### src/rtl/uart_tx.sv
// 8N1/8N2 UART transmitter with a valid/ready byte input.
// One start bit, eight data bits LSB first, then STOP_BITS stop bits.
module uart_tx #(
  parameter int CLK_FREQ  = 50_000_000,
  parameter int BAUD_RATE = 115_200,
  parameter int STOP_BITS = 1
) (
  input  logic       clk,
  input  logic       rst_n,
  input  logic [7:0] uart_data,
  input  logic       uart_valid,
  output logic       uart_ready,
  output logic       tx,
  output logic       busy,
  output logic       tx_done
);

  localparam int CLKS_PER_BIT = CLK_FREQ / BAUD_RATE;
  localparam int CW           = (CLKS_PER_BIT > 1) ? $clog2(CLKS_PER_BIT) : 1;
  localparam logic [CW-1:0] CNT_LAST  = CW'(CLKS_PER_BIT - 1);
  localparam logic [2:0]    STOP_LAST = 3'(STOP_BITS - 1);

  typedef enum logic [1:0] {IDLE, START, DATA, STOP} state_t;

  state_t          state, state_nxt;
  logic [CW-1:0]   baud_cnt, baud_nxt;
  logic [2:0]      bit_idx, idx_nxt;
  logic [7:0]      shreg, sh_nxt;
  logic            tx_nxt, ready_nxt;
  logic            accept, bit_end;

  assign accept  = uart_valid && uart_ready;
  assign bit_end = (baud_cnt == CNT_LAST);
  assign busy    = (state != IDLE);

  always_ff @(posedge clk or negedge rst_n) begin
    if (!rst_n) begin
      state      <= IDLE;
      baud_cnt   <= '0;
      bit_idx    <= '0;
      shreg      <= '0;
      tx         <= 1'b1;
      uart_ready <= 1'b0;
    end else begin
      state      <= state_nxt;
      baud_cnt   <= baud_nxt;
      bit_idx    <= idx_nxt;
      shreg      <= sh_nxt;
      tx         <= tx_nxt;
      uart_ready <= ready_nxt;
    end
  end

  // bit_idx counts data bits in DATA and is reused to count stop bits in STOP.
  always_comb begin
    state_nxt = state;
    baud_nxt  = baud_cnt;
    idx_nxt   = bit_idx;
    sh_nxt    = shreg;
    tx_nxt    = tx;
    tx_done   = 1'b0;
    case (state)
      IDLE: begin
        baud_nxt = '0;
        idx_nxt  = '0;
        tx_nxt   = 1'b1;
        if (accept) begin
          state_nxt = START;
          sh_nxt    = uart_data;
          tx_nxt    = 1'b0;
        end
      end
      START: begin
        if (bit_end) begin
          baud_nxt  = '0;
          state_nxt = DATA;
          tx_nxt    = shreg[0];
        end else begin
          baud_nxt = baud_cnt + 1'b1;
        end
      end
      DATA: begin
        if (bit_end) begin
          baud_nxt = '0;
          if (bit_idx == 3'd7) begin
            state_nxt = STOP;
            idx_nxt   = '0;
            tx_nxt    = 1'b1;
          end else begin
            idx_nxt = bit_idx + 3'd1;
            sh_nxt  = {1'b0, shreg[7:1]};
            tx_nxt  = shreg[1];
          end
        end else begin
          baud_nxt = baud_cnt + 1'b1;
        end
      end
      STOP: begin
        tx_nxt = 1'b1;
        if (bit_end) begin
          baud_nxt = '0;
          if (bit_idx == STOP_LAST) begin
            state_nxt = IDLE;
            idx_nxt   = '0;
            tx_done   = 1'b1;
          end else begin
            idx_nxt = bit_idx + 3'd1;
          end
        end else begin
          baud_nxt = baud_cnt + 1'b1;
        end
      end
      default: state_nxt = IDLE;
    endcase
    // Ready follows the state being entered, so it drops on the accept edge.
    ready_nxt = (state_nxt == IDLE);
  end

endmodule

### config.mk
export PLATFORM = asap7
export DESIGN_NAME = uart_tx
export DESIGN_NICKNAME = d
export VERILOG_FILES = /design/src/rtl/uart_tx.sv
export SDC_FILE = /design/constraint.sdc
export NUM_CORES = 1
export LEC_CHECK = 0
export BUFFER_PORTS_ARGS = -buffer_cell BUFx2_ASAP7_75t_R
export CAP_MARGIN = 20
export CORE_AREA = 1 1 9.9 10.1
export CORNER = WC
export CTS_BUF_LIST = BUFx16f_ASAP7_75t_R
export DETAILED_ROUTE_END_ITERATION = 16
export DIE_AREA = 0 0 10.9 11.1
export SKIP_CTS_REPAIR_TIMING = 1
export SLEW_MARGIN = 20
export SYNTH_ARGS = -nofsm -noshare
export SYNTH_HDL_FRONTEND = slang
export SYNTH_SLANG_ARGS = --single-unit
### constraint.sdc
# times in ps, capacitances in fF
create_clock -name clk -period 760 [get_ports clk]
set_input_delay 76 -clock clk [delete_from_list [all_inputs] [get_ports clk]]
set_output_delay 76 -clock clk [all_outputs]
set_load 10 [all_outputs]
==> results of run 1 <==
## placed cells by master (no fill, tap or decap), types with 4 or more instances in the layout
cell / synthesis / layout
AND3x1_ASAP7_75t_R: 11 / 11
AO21x1_ASAP7_75t_R: 9 / 9
AOI21x1_ASAP7_75t_R: 6 / 6
BUFx2_ASAP7_75t_R: 2 / 14
DFFASRHQNx1_ASAP7_75t_R: 24 / 24
INVx1_ASAP7_75t_R: 10 / 10
NAND2x1_ASAP7_75t_R: 17 / 17
NOR2x1_ASAP7_75t_R: 4 / 4
OA21x2_ASAP7_75t_R: 11 / 11
OAI21x1_ASAP7_75t_R: 4 / 4
OR2x2_ASAP7_75t_R: 5 / 5
OR3x1_ASAP7_75t_R: 9 / 9
OR4x1_ASAP7_75t_R: 5 / 5
TIEHIx1_ASAP7_75t_R: 1 / 24
## final timing paths
| kind | end | start |
|---|---|---|
| hold / removal | baud_cnt[8]$_DFF_PN0_ | rst_n |
| setup / recovery | tx_done | baud_cnt[0]$_DFF_PN0_ |
| min in group clk | shreg[7]$_DFFE_PN0P_ | uart_data[7] |
| setup reg to reg | shreg[0]$_DFFE_PN0P_ | state[1]$_DFF_PN0_ |
| max in group asynchronous | tx$_DFFE_PN1P_ | rst_n |
| hold reg to reg | shreg[6]$_DFFE_PN0P_ | shreg[6]$_DFFE_PN0P_ |
## cell type report
class / instances / area (um^2) / share of cell area, %
Tap cell: 66 / 1.92 / 7.72
Tie cell: 24 / 1.05 / 4.21
Timing Repair Buffer: 14 / 1.02 / 4.09
Clock buffer: 3 / 0.962 / 3.86
Sequential cell: 24 / 9.10 / 36.5
Clock inverter: 1 / 0.0583 / 0.234
Multi-Input combinational cell: 99 / 10.3 / 41.4
Inverter: 11 / 0.496 / 1.99
## metal layers
metal	wire [um]	share of wire (%)	up-vias	global-route usage, %
M1	-	-	530	-
M2	159	45	751	9.60
M3	161	45	56	6.43
M4	21	5.9	13	1.05
M5	13	3.7	0	1.25
M6	0	0	0	0
M7	0	0	-	0
## power groups by stage
stage | combinational (mW) | sequential (mW) | clock, mW
CTS | 0.0323 | 0.0487 | 0.0327
detailed placement | 0.0321 | 0.0491 | 0
floorplan | 0.0289 | 0.0473 | 0
finish | 0.0322 | 0.0487 | 0.0323
global placement | 0.0320 | 0.0489 | 0
global route | 0.0340 | 0.0495 | 0.0337
## Yosys cell counts, types with 2 or more instances
library cell             number
BUFx2_ASAP7_75t_R             2
OR2x2_ASAP7_75t_R             5
OAI21x1_ASAP7_75t_R           4
AO21x1_ASAP7_75t_R            9
AND3x1_ASAP7_75t_R           11
INVx1_ASAP7_75t_R            10
NAND2x1_ASAP7_75t_R          17
DFFASRHQNx1_ASAP7_75t_R      24
NOR2x1_ASAP7_75t_R            4
AOI21x1_ASAP7_75t_R           6
BUFx6f_ASAP7_75t_R            2
OA21x2_ASAP7_75t_R           11
NOR3x1_ASAP7_75t_R            2
AOI211x1_ASAP7_75t_R          2
AND2x2_ASAP7_75t_R            2
OR4x1_ASAP7_75t_R             5
OAI22x1_ASAP7_75t_R           3
OR3x1_ASAP7_75t_R             9
## sequential cells by signal, summed over array words and instances (netlist names)
| signal | flops |
|---|---|
| shreg | 8 |
| baud_cnt | 9 |
| state | 2 |
| bit_idx | 3 |
| tx | 1 |
| uart_ready | 1 |
## kinds of logic after synthesis
logic type,count (synthesis),synth area share (%)
simple gates,58,26.8
compound gates,38,21.4
flops,24,44.4
buf+inv,16,4.98
xor+xnor,2,1.64
fa+ha+maj,1,0.641
other cells,1,0.214
## through the flow
stage	hold slack (ps)	utilization (%)	setup WS [ps]
3_3_place_gp	83.6	30.3	287
6_report	53.9	31.6	258
4_1_cts	56.9	31.6	256
3_5_place_dp	83.1	30.3	286
2_1_floorplan	33.2	-	345
5_1_grt	60.9	31.6	244
## worst register-to-register path: cells and delay by family (launching register included)
| family | cells | stage delay (ps) |
|---|---|---|
| compound gates | 2 | 134 |
| flops | 1 | 146 |
| simple gates | 2 | 166 |
==> summary.txt, run 1 <==
RUN STATUS
----------------------------------------------------------------------------------------
Run status                                                                     completed

DRT
----------------------------------------------------------------------------------------
DR vias/cell                                                                        5.58
Detail Route Antenna Nets                                                              0
Average wire length per cell after detail routing                                1.47 um
Count of routing violations after the opening detailed-route iteration                22
Post-route DRC violation count                                                         0
First drt pass iteration count                                                         3
Via total after detailed routing                                                    1350
Detailed-route wire length                                                        355 um

CELLS AND AREA
----------------------------------------------------------------------------------------
Fraction of final layout cells with drive strength greater than 1                  24.4%
Number of antenna cells inserted                                                       0
NumNets Final                                                                        188
Fillers                                                                              399
Layout Cells excl Fill                                                               242
Area growth from synthesis to final layout                                         21.7%
Fin area                                                                       24.9 um^2

TIMING
----------------------------------------------------------------------------------------
Min Tclk post-route                                                               502 ps
Final clock period utilization by the worst path                                   66.1%
Final hold vios                                                                        0
Setup total negative slack                                                          0 ps
Max Clock Freq                                                                  1990 MHz
Pins over their slew limit                                                             0
Headroom to the max-slew limit                                                     38.3%
Fin Clk Skew                                                                     2.09 ps
RSZ-0062 raised after global routing                                               false
Slew at the pin closest to its max-slew limit                                     197 ps
Final setup vio count                                                                  0

FLOORPLAN
----------------------------------------------------------------------------------------
Placeable core area                                                            78.9 um^2
Count of pins on the block boundary                                                   15
Die boundary width                                                               10.9 um
Starting density of the core                                                       26.0%
Number of core rows                                                                   33
Overall die area                                                                121 um^2
Die boundary height                                                              11.1 um

SYNTHESIS
----------------------------------------------------------------------------------------
Cell types with the largest area share after synthesis                      DFFASRHQNx1_ASAP7_75t_R (44%), NAND2x1_ASAP7_75t_R (7.3%), OA21x2_ASAP7_75t_R (5.5%), AND3x1_ASAP7_75t_R (4.7%), AO21x1_ASAP7_75t_R (3.8%)
Total of flip-flops plus latches after synthesis                                      24
Cell variety after synth                                                              30
Area leader, netlist                                                        DFFASRHQNx1_ASAP7_75t_R
Mapped Cells                                                                         140
Share of the synthesized area in the top cell type                                 44.4%
Cell area after synthesis                                                      20.5 um^2
Prevailing post-synth register cell                                         DFFASRHQNx1_ASAP7_75t_R
Sequential cell area fraction in the yosys report                                  44.4%
Synthesized area per cell                                                     0.146 um^2
Async set or reset register ratio after synthesis                                   100%
Number of warning messages in the yosys log                                            1

GLOBAL ROUTE
----------------------------------------------------------------------------------------
Total congestion overflow after global routing                                         0
First-pass GRT wire length                                                        581 um
Maximum number of pins on one net before global-route repair                          25
Number of global-route vias before repair                                           1232
GR Util All Layers                                                                 3.74%

POWER AND IR DROP
----------------------------------------------------------------------------------------
Part of the total power dissipated in sequential elements                          43.0%
Total chip power                                                                0.113 mW
Clock network fraction of total power                                              28.5%
Sw Pwr                                                                         0.0352 mW
Combinational share of power                                                       28.4%
Power density of the placed cells                                           4540 nW/um^2
Worst IR drop on VDD                                                           0.00143 V
Internal power summed over all cells                                           0.0777 mW
Sw Share                                                                           31.1%
Leak Pwr                                                                          233 nW

CRITICAL PATH
----------------------------------------------------------------------------------------
Largest fanout on the critical path                                                    6
Required time of the worst setup path                                             684 ps
Worst reg2reg setup slack                                                         285 ps
Largest incremental delay on the critical path                                    121 ps
Crit Path Class                                                             flip-flop to primary output
Number of cells on the worst reg-to-reg path                                           4
CP cell instances                                                           OR4x1, NOR3x1, AND3x1, BUFx2
Worst-path cell with the longest stage delay                                DFFASRHQNx1_ASAP7_75t_R
Delay-heaviest family, CP                                                   simple AND/OR/NAND/NOR gates
Crit path buffers/inverters                                                            1
Number of cells on the critical path                                                   4
Data arrival time of the critical path                                            426 ps
Startpoint type of the worst setup path                                        flip-flop
Critical Path Sink Type                                                     primary output

PLACED DESIGN
----------------------------------------------------------------------------------------
Total half-perimeter wirelength after legalization and detailed placement         267 um
I/O Buffers                                                                           14
# placed instances                                                                   238
Final Wtd Congestion                                                               0.510
Area of placed instances                                                       23.9 um^2

HOLD PATH
----------------------------------------------------------------------------------------
Min-Delay Path Class                                                        input port to async pin

CLOCK NETWORK
----------------------------------------------------------------------------------------
Source-to-sink clock delay at the later pin of the worst-skew pair                 51 ps
H-Tree Depth                                                                           1
Total clock sinks                                                                     24
Cts bufs inserted                                                                      3
TritonCTS clock tree                                                               built
Clock slew at reported path FFs                                                    16 ps
Cell chosen for the clock root                                              BUFx16f_ASAP7_75t_R
CTS Buffer Depth                                                                       2

FLOW RUN
----------------------------------------------------------------------------------------
Max-cap violations                                                                     0

No activity file was read; power rests on OpenSTA's default activity.
==> run 2, diff against run 1 <==
ABC_AREA = 1   (was unset)
CORE_AREA = 1 1 10.3 10.5   (was 1 1 9.9 10.1)
DIE_AREA = 0 0 11.3 11.5   (was 0 0 10.9 11.1)
clock period = 450 ps   (was 760 ps; I/O delays follow)
==> summary.txt, run 2 <==
RUN STATUS
----------------------------------------------------------------------------------------
Run status                                                                     completed

CLOCK NETWORK
----------------------------------------------------------------------------------------
Clock slew at reported path FFs                                                    16 ps
Cell chosen for the clock root                                              BUFx16f_ASAP7_75t_R
Cts bufs inserted                                                                      3
Source-to-sink clock delay at the later pin of the worst-skew pair                 51 ps
CTS Buffer Depth                                                                       2
TritonCTS clock tree                                                               built
Total clock sinks                                                                     24
H-Tree Depth                                                                           1

TIMING
----------------------------------------------------------------------------------------
Fin Clk Skew                                                                     2.59 ps
Final clock period utilization by the worst path                                   97.2%
RSZ-0062 raised after global routing                                               false
Pins over their slew limit                                                             0
Min Tclk post-route                                                               437 ps
Final setup vio count                                                                  0
Slew at the pin closest to its max-slew limit                                     172 ps
Slack of the critical path                                                       12.5 ps
Headroom to the max-slew limit                                                     46.2%
Post-Route Hold Slack                                                            25.2 ps
Max Clock Freq                                                                  2290 MHz
Final hold vios                                                                        0
Setup total negative slack                                                          0 ps

DRT
----------------------------------------------------------------------------------------
Detail Route Antenna Nets                                                              0
Average wire length per cell after detail routing                                1.30 um
First drt pass iteration count                                                         2
Count of routing violations after the opening detailed-route iteration                37
Via total after detailed routing                                                    1455
DR vias/cell                                                                        5.14
Post-route DRC violation count                                                         0
Detailed-route wire length                                                        369 um

GLOBAL ROUTE
----------------------------------------------------------------------------------------
GRT M3 Usage                                                                       7.27%
M4 GRT Util                                                                        1.86%
First-pass GRT wire length                                                        632 um
Maximum number of pins on one net before global-route repair                          25
M2 usage in global routing                                                         8.84%
Highest-utilization routing layer at the global route stage                           M2
Total congestion overflow after global routing                                         0
Number of global-route vias before repair                                           1378
GR Util All Layers                                                                 3.82%

POWER AND IR DROP
----------------------------------------------------------------------------------------
Sw Pwr                                                                         0.0647 mW
Internal power summed over all cells                                            0.119 mW
Combinational share of power                                                       33.7%
Leak Pwr                                                                          270 nW
Power density of the placed cells                                           6530 nW/um^2
Worst IR drop on VDD                                                           0.00254 V
Sw Share                                                                           35.3%
Clock network fraction of total power                                              29.8%
Part of the total power dissipated in sequential elements                          36.5%

CRITICAL PATH
----------------------------------------------------------------------------------------
Critical Path Sink Type                                                     primary output
Required time of the worst setup path                                             405 ps
Worst reg2reg setup slack                                                          39 ps
Crit Reg-Reg Startpoint                                                     baud_cnt[6]$_DFF_PN0_
Critical path origin                                                        baud_cnt[0]$_DFF_PN0_
Crit Path Class                                                             flip-flop to primary output
Data arrival time of the critical path                                            392 ps
Startpoint type of the worst setup path                                        flip-flop
Largest fanout on the critical path                                                    5
Number of cells on the worst reg-to-reg path                                           8

PLACED DESIGN
----------------------------------------------------------------------------------------
DP Worst Slack                                                                   37.7 ps
Final Wtd Congestion                                                               0.488
I/O Buffers                                                                           14
Total half-perimeter wirelength after legalization and detailed placement         296 um

FLOORPLAN
----------------------------------------------------------------------------------------
Starting density of the core                                                       26.9%
Count of pins on the block boundary                                                   15
Overall die area                                                                130 um^2
Die boundary width                                                               11.3 um
Die boundary height                                                              11.5 um
Placeable core area                                                            84.8 um^2
Number of core rows                                                                   34

SYNTHESIS
----------------------------------------------------------------------------------------
Cell variety after synth                                                              29
Mapped Cells                                                                         166
Share of the synthesized area in the top cell type                                 39.9%
Prevailing post-synth register cell                                         DFFASRHQNx1_ASAP7_75t_R
Number of warning messages in the yosys log                                            1
Commonest cells in the synthesized netlist                                  NAND2x1_ASAP7_75t_R (29), DFFASRHQNx1_ASAP7_75t_R (24), INVx1_ASAP7_75t_R (24)
Area leader, netlist                                                        DFFASRHQNx1_ASAP7_75t_R
Total of flip-flops plus latches after synthesis                                      24
Most frequent cell after synthesis                                          NAND2x1_ASAP7_75t_R
Async set or reset register ratio after synthesis                                   100%
Synthesized area per cell                                                     0.137 um^2
Cell area after synthesis                                                      22.8 um^2
Cell types with the largest area share after synthesis                      DFFASRHQNx1_ASAP7_75t_R (40%), NAND2x1_ASAP7_75t_R (11%), NOR2x1_ASAP7_75t_R (6.9%), OAI21x1_ASAP7_75t_R (5.1%), INVx1_ASAP7_75t_R (4.6%)
Sequential cell area fraction in the yosys report                                  39.9%

HOLD PATH
----------------------------------------------------------------------------------------
Min-Delay Path Class                                                        input port to async pin

CELLS AND AREA
----------------------------------------------------------------------------------------
Top register by number of flip-flops                                            baud_cnt
Most common cell after layout, fill and taps aside                          NAND2x1_ASAP7_75t_R
Largest registers in the final layout                                       baud_cnt: 9 flops, shreg: 8 flops, bit_idx: 3 flops
Area growth from synthesis to final layout                                         23.2%
Fillers                                                                              442
Fraction of final layout cells with drive strength greater than 1                  24.7%
Most used cells in the layout excluding fill and tap cells                  NAND2x1_ASAP7_75t_R (29), BUFx2_ASAP7_75t_R (26), INVx1_ASAP7_75t_R (24), DFFASRHQNx1_ASAP7_75t_R (24), TIEHIx1_ASAP7_75t_R (24)
Multi-input combinational cell area                                            11.6 um^2
NumNets Final                                                                        227
Flip-flop count of the largest register after layout                                   9
Number of antenna cells inserted                                                       0
Flip-flop and latch area                                                       9.10 um^2

FLOW RUN
----------------------------------------------------------------------------------------
Max-cap violations                                                                     0

-- run 2: cells by family after synthesis --
family | count (synthesis) | share of synthesized area (%)
other | 1 | 0.192
buffers and inverters | 33 | 9.02
AOI/OAI and AO/OA | 29 | 13.8
xor gates and xnor gates | 2 | 1.41
DFF | 24 | 39.9
and+or+nand+nor | 77 | 35.7
-- run 2: metrics by stage --
stage	total power [mW]	instances	cell area, um^2	util (%)
CTS	0.185	283	28.1	33.1
global placement	0.130	279	27.1	31.9
global route	0.191	283	28.1	33.1
detailed placement	0.130	279	27.1	31.9
floorplan	0.120	189	23.8	-
finish	0.184	283	28.1	33.1
-- run 2: worst paths after layout --
check                                          to
max                                       tx_done
min                         baud_cnt[2]$_DFF_PN0_
max reg2reg                  shreg[3]$_DFFE_PN0P_
min reg2reg                bit_idx[1]$_DFFE_PN0P_
max in group asynchronous          tx$_DFFE_PN1P_
min in group clk             uart_ready$_DFF_PN0_
-- run 2: worst max-delay path: stages, from the launching register on --
cell,delay (ps)
DFFASRHQNx1_ASAP7_75t_R,97
BUFx2_ASAP7_75t_R,53
NOR2x1_ASAP7_75t_R,20
AND4x1_ASAP7_75t_R,48
AND5x1_ASAP7_75t_R,60
BUFx2_ASAP7_75t_R,61
-- run 2: routing by layer --
metal	vias up	wire, um
M1	591	-
M2	807	152
M3	51	181
M4	6	28
M5	0	5
M6	0	0
M7	-	0
-- run 2: final cells by class --
class	instances	share of cell area [%]
Timing Repair Buffer	27	7.06
Multi-Input combinational cell	108	41.3
Sequential cell	24	32.4
Clock inverter	1	0.208
Clock buffer	3	3.43
Tap cell	68	7.06
Tie cell	24	3.74
Inverter	28	4.83
-- run 2: power groups by stage --
| stage | clock network [mW] | registers (mW) | logic, mW |
|---|---|---|---|
| global placement | 0 | 0.0677 | 0.0619 |
| floorplan | 0 | 0.0677 | 0.0526 |
| detailed placement | 0 | 0.0679 | 0.0623 |
| CTS | 0.0557 | 0.0673 | 0.0625 |
| finish | 0.0547 | 0.0670 | 0.0619 |
| global route | 0.0573 | 0.0679 | 0.0657 |
==> run 3, diff against run 2 <==
REMOVE_ABC_BUFFERS = 1   (was unset)
==> summary.txt, run 3 (synthesis gave the netlist of run 2 again) <==
RUN STATUS
----------------------------------------------------------------------------------------
Run status                                                                     completed

CLOCK NETWORK
----------------------------------------------------------------------------------------
Cell chosen for the clock root                                              BUFx16f_ASAP7_75t_R
Clock slew at reported path FFs                                                    16 ps
H-Tree Depth                                                                           1
Source-to-sink clock delay at the later pin of the worst-skew pair                 51 ps
CTS Buffer Depth                                                                       2
TritonCTS clock tree                                                               built
Cts bufs inserted                                                                      3
Total clock sinks                                                                     24

POWER AND IR DROP
----------------------------------------------------------------------------------------
Total chip power                                                                0.181 mW
Leak Pwr                                                                          265 nW
Power density of the placed cells                                           6510 nW/um^2
Worst IR drop on VDD                                                           0.00218 V

CRITICAL PATH
----------------------------------------------------------------------------------------
Critical Path Sink Type                                                     primary output
Required time of the worst setup path                                             405 ps
Data arrival time of the critical path                                            392 ps
Critical path's most frequent cell                                          BUFx2_ASAP7_75t_R
Largest fanout on the critical path                                                    5
Delay-heaviest family, CP                                                   simple AND/OR/NAND/NOR gates
Number of cells on the worst reg-to-reg path                                           8
CP cell instances                                                           BUFx2, NOR2x1, AND4x1, AND5x1, BUFx2
Startpoint type of the worst setup path                                        flip-flop
Worst-path cell with the longest stage delay                                DFFASRHQNx1_ASAP7_75t_R
Crit Path Class                                                             flip-flop to primary output
Worst reg2reg path endpoint                                                 shreg[0]$_DFFE_PN0P_
Crit Reg-Reg Startpoint                                                     baud_cnt[1]$_DFF_PN0_
Crit path buffers/inverters                                                            2
Largest incremental delay on the critical path                                     97 ps
Worst reg2reg setup slack                                                          24 ps

CELLS AND AREA
----------------------------------------------------------------------------------------
Top register by number of flip-flops                                            baud_cnt
Flip-flop count of the largest register after layout                                   9
Most used cells in the layout excluding fill and tap cells                  NAND2x1_ASAP7_75t_R (29), INVx1_ASAP7_75t_R (24), DFFASRHQNx1_ASAP7_75t_R (24), TIEHIx1_ASAP7_75t_R (24), BUFx2_ASAP7_75t_R (22)
NumNets Final                                                                        223
Fillers                                                                              423
Fraction of final layout cells with drive strength greater than 1                  23.2%
Most common cell after layout, fill and taps aside                          NAND2x1_ASAP7_75t_R
Area growth from synthesis to final layout                                         21.9%
Number of antenna cells inserted                                                       0
Final Core Density                                                                 32.8%
Largest registers in the final layout                                       baud_cnt: 9 flops, shreg: 8 flops, bit_idx: 3 flops

PLACED DESIGN
----------------------------------------------------------------------------------------
Final Wtd Congestion                                                               0.478
Total half-perimeter wirelength after legalization and detailed placement         281 um
DP Worst Slack                                                                   22.9 ps
I/O Buffers                                                                           14

DRT
----------------------------------------------------------------------------------------
Detail Route Antenna Nets                                                              0
Detailed-route wire length                                                        355 um
Via total after detailed routing                                                    1390
DR vias/cell                                                                        4.98
Post-route DRC violation count                                                         0
First drt pass iteration count                                                         2
Average wire length per cell after detail routing                                1.27 um
Count of routing violations after the opening detailed-route iteration                28

FLOW RUN
----------------------------------------------------------------------------------------
Max-cap violations                                                                     0

FLOORPLAN
----------------------------------------------------------------------------------------
Die boundary width                                                               11.3 um
Number of core rows                                                                   34
Placeable core area                                                            84.8 um^2
Count of pins on the block boundary                                                   15
Overall die area                                                                130 um^2
Die boundary height                                                              11.5 um
Starting density of the core                                                       26.9%

GLOBAL ROUTE
----------------------------------------------------------------------------------------
Number of global-route vias before repair                                           1406
M4 GRT Util                                                                        1.58%
First-pass GRT wire length                                                        625 um
Highest-utilization routing layer at the global route stage                           M2
M2 usage in global routing                                                         8.60%
Total congestion overflow after global routing                                         0
Maximum number of pins on one net before global-route repair                          25
GRT M3 Usage                                                                       7.20%
GR Util All Layers                                                                 3.72%

TIMING
----------------------------------------------------------------------------------------
Setup total negative slack                                                          0 ps
Slack of the critical path                                                       13.1 ps
Final hold vios                                                                        0
Final clock period utilization by the worst path                                   97.1%
Min Tclk post-route                                                               437 ps
Headroom to the max-slew limit                                                     47.6%
Final setup vio count                                                                  0
Pins over their slew limit                                                             0
Slew at the pin closest to its max-slew limit                                     168 ps
Post-Route Hold Slack                                                            25.2 ps
Fin Clk Skew                                                                     1.81 ps
RSZ-0062 raised after global routing                                               false
Max Clock Freq                                                                  2290 MHz

HOLD PATH
----------------------------------------------------------------------------------------
Min-Delay Path Class                                                        input port to async pin

==> run 3: final cells by class <==
cell class,instances,area [um^2],area share (%)
clock buffer,3,0.962,3.46
clock inverter,1,0.0583,0.210
inverter,28,1.36,4.88
multi-input combinational,108,11.6,41.7
sequential,24,9.10,32.7
tap,68,1.98,7.13
tie,24,1.05,3.78
timing repair buffer,23,1.69,6.08
==> run 3: where the power goes <==
part	switching (mW)	internal, mW
combinational	0.0348	0.0230
sequential	0.0111	0.0577
clock	0.0177	0.0365
total	0.0635	0.117
==> run 3: routing by layer <==
metal,up-vias,wire length [um]
M1,583,-
M2,758,145
M3,44,174
M4,5,29
M5,0,5
M6,0,0
M7,-,0
==> run 3: worst max-delay path by stage <==
stage,start,cells past startpoint,endpoint
global placement,baud_cnt[1]$_DFF_PN0_,8,shreg[0]$_DFFE_PN0P_
global route,baud_cnt[0]$_DFF_PN0_,5,tx_done
finish,baud_cnt[0]$_DFF_PN0_,5,tx_done
detailed placement,baud_cnt[1]$_DFF_PN0_,8,shreg[0]$_DFFE_PN0P_
CTS,baud_cnt[0]$_DFF_PN0_,5,tx_done
floorplan,state[0]$_DFF_PN0_,6,shreg[1]$_DFFE_PN0P_
==> run 3: stage by stage <==
step / instances / cell area, um^2
floorplan: 184 / 23.1
global placement: 275 / 26.8
detailed placement: 275 / 26.8
CTS: 279 / 27.8
global route: 279 / 27.8
finish: 279 / 27.8
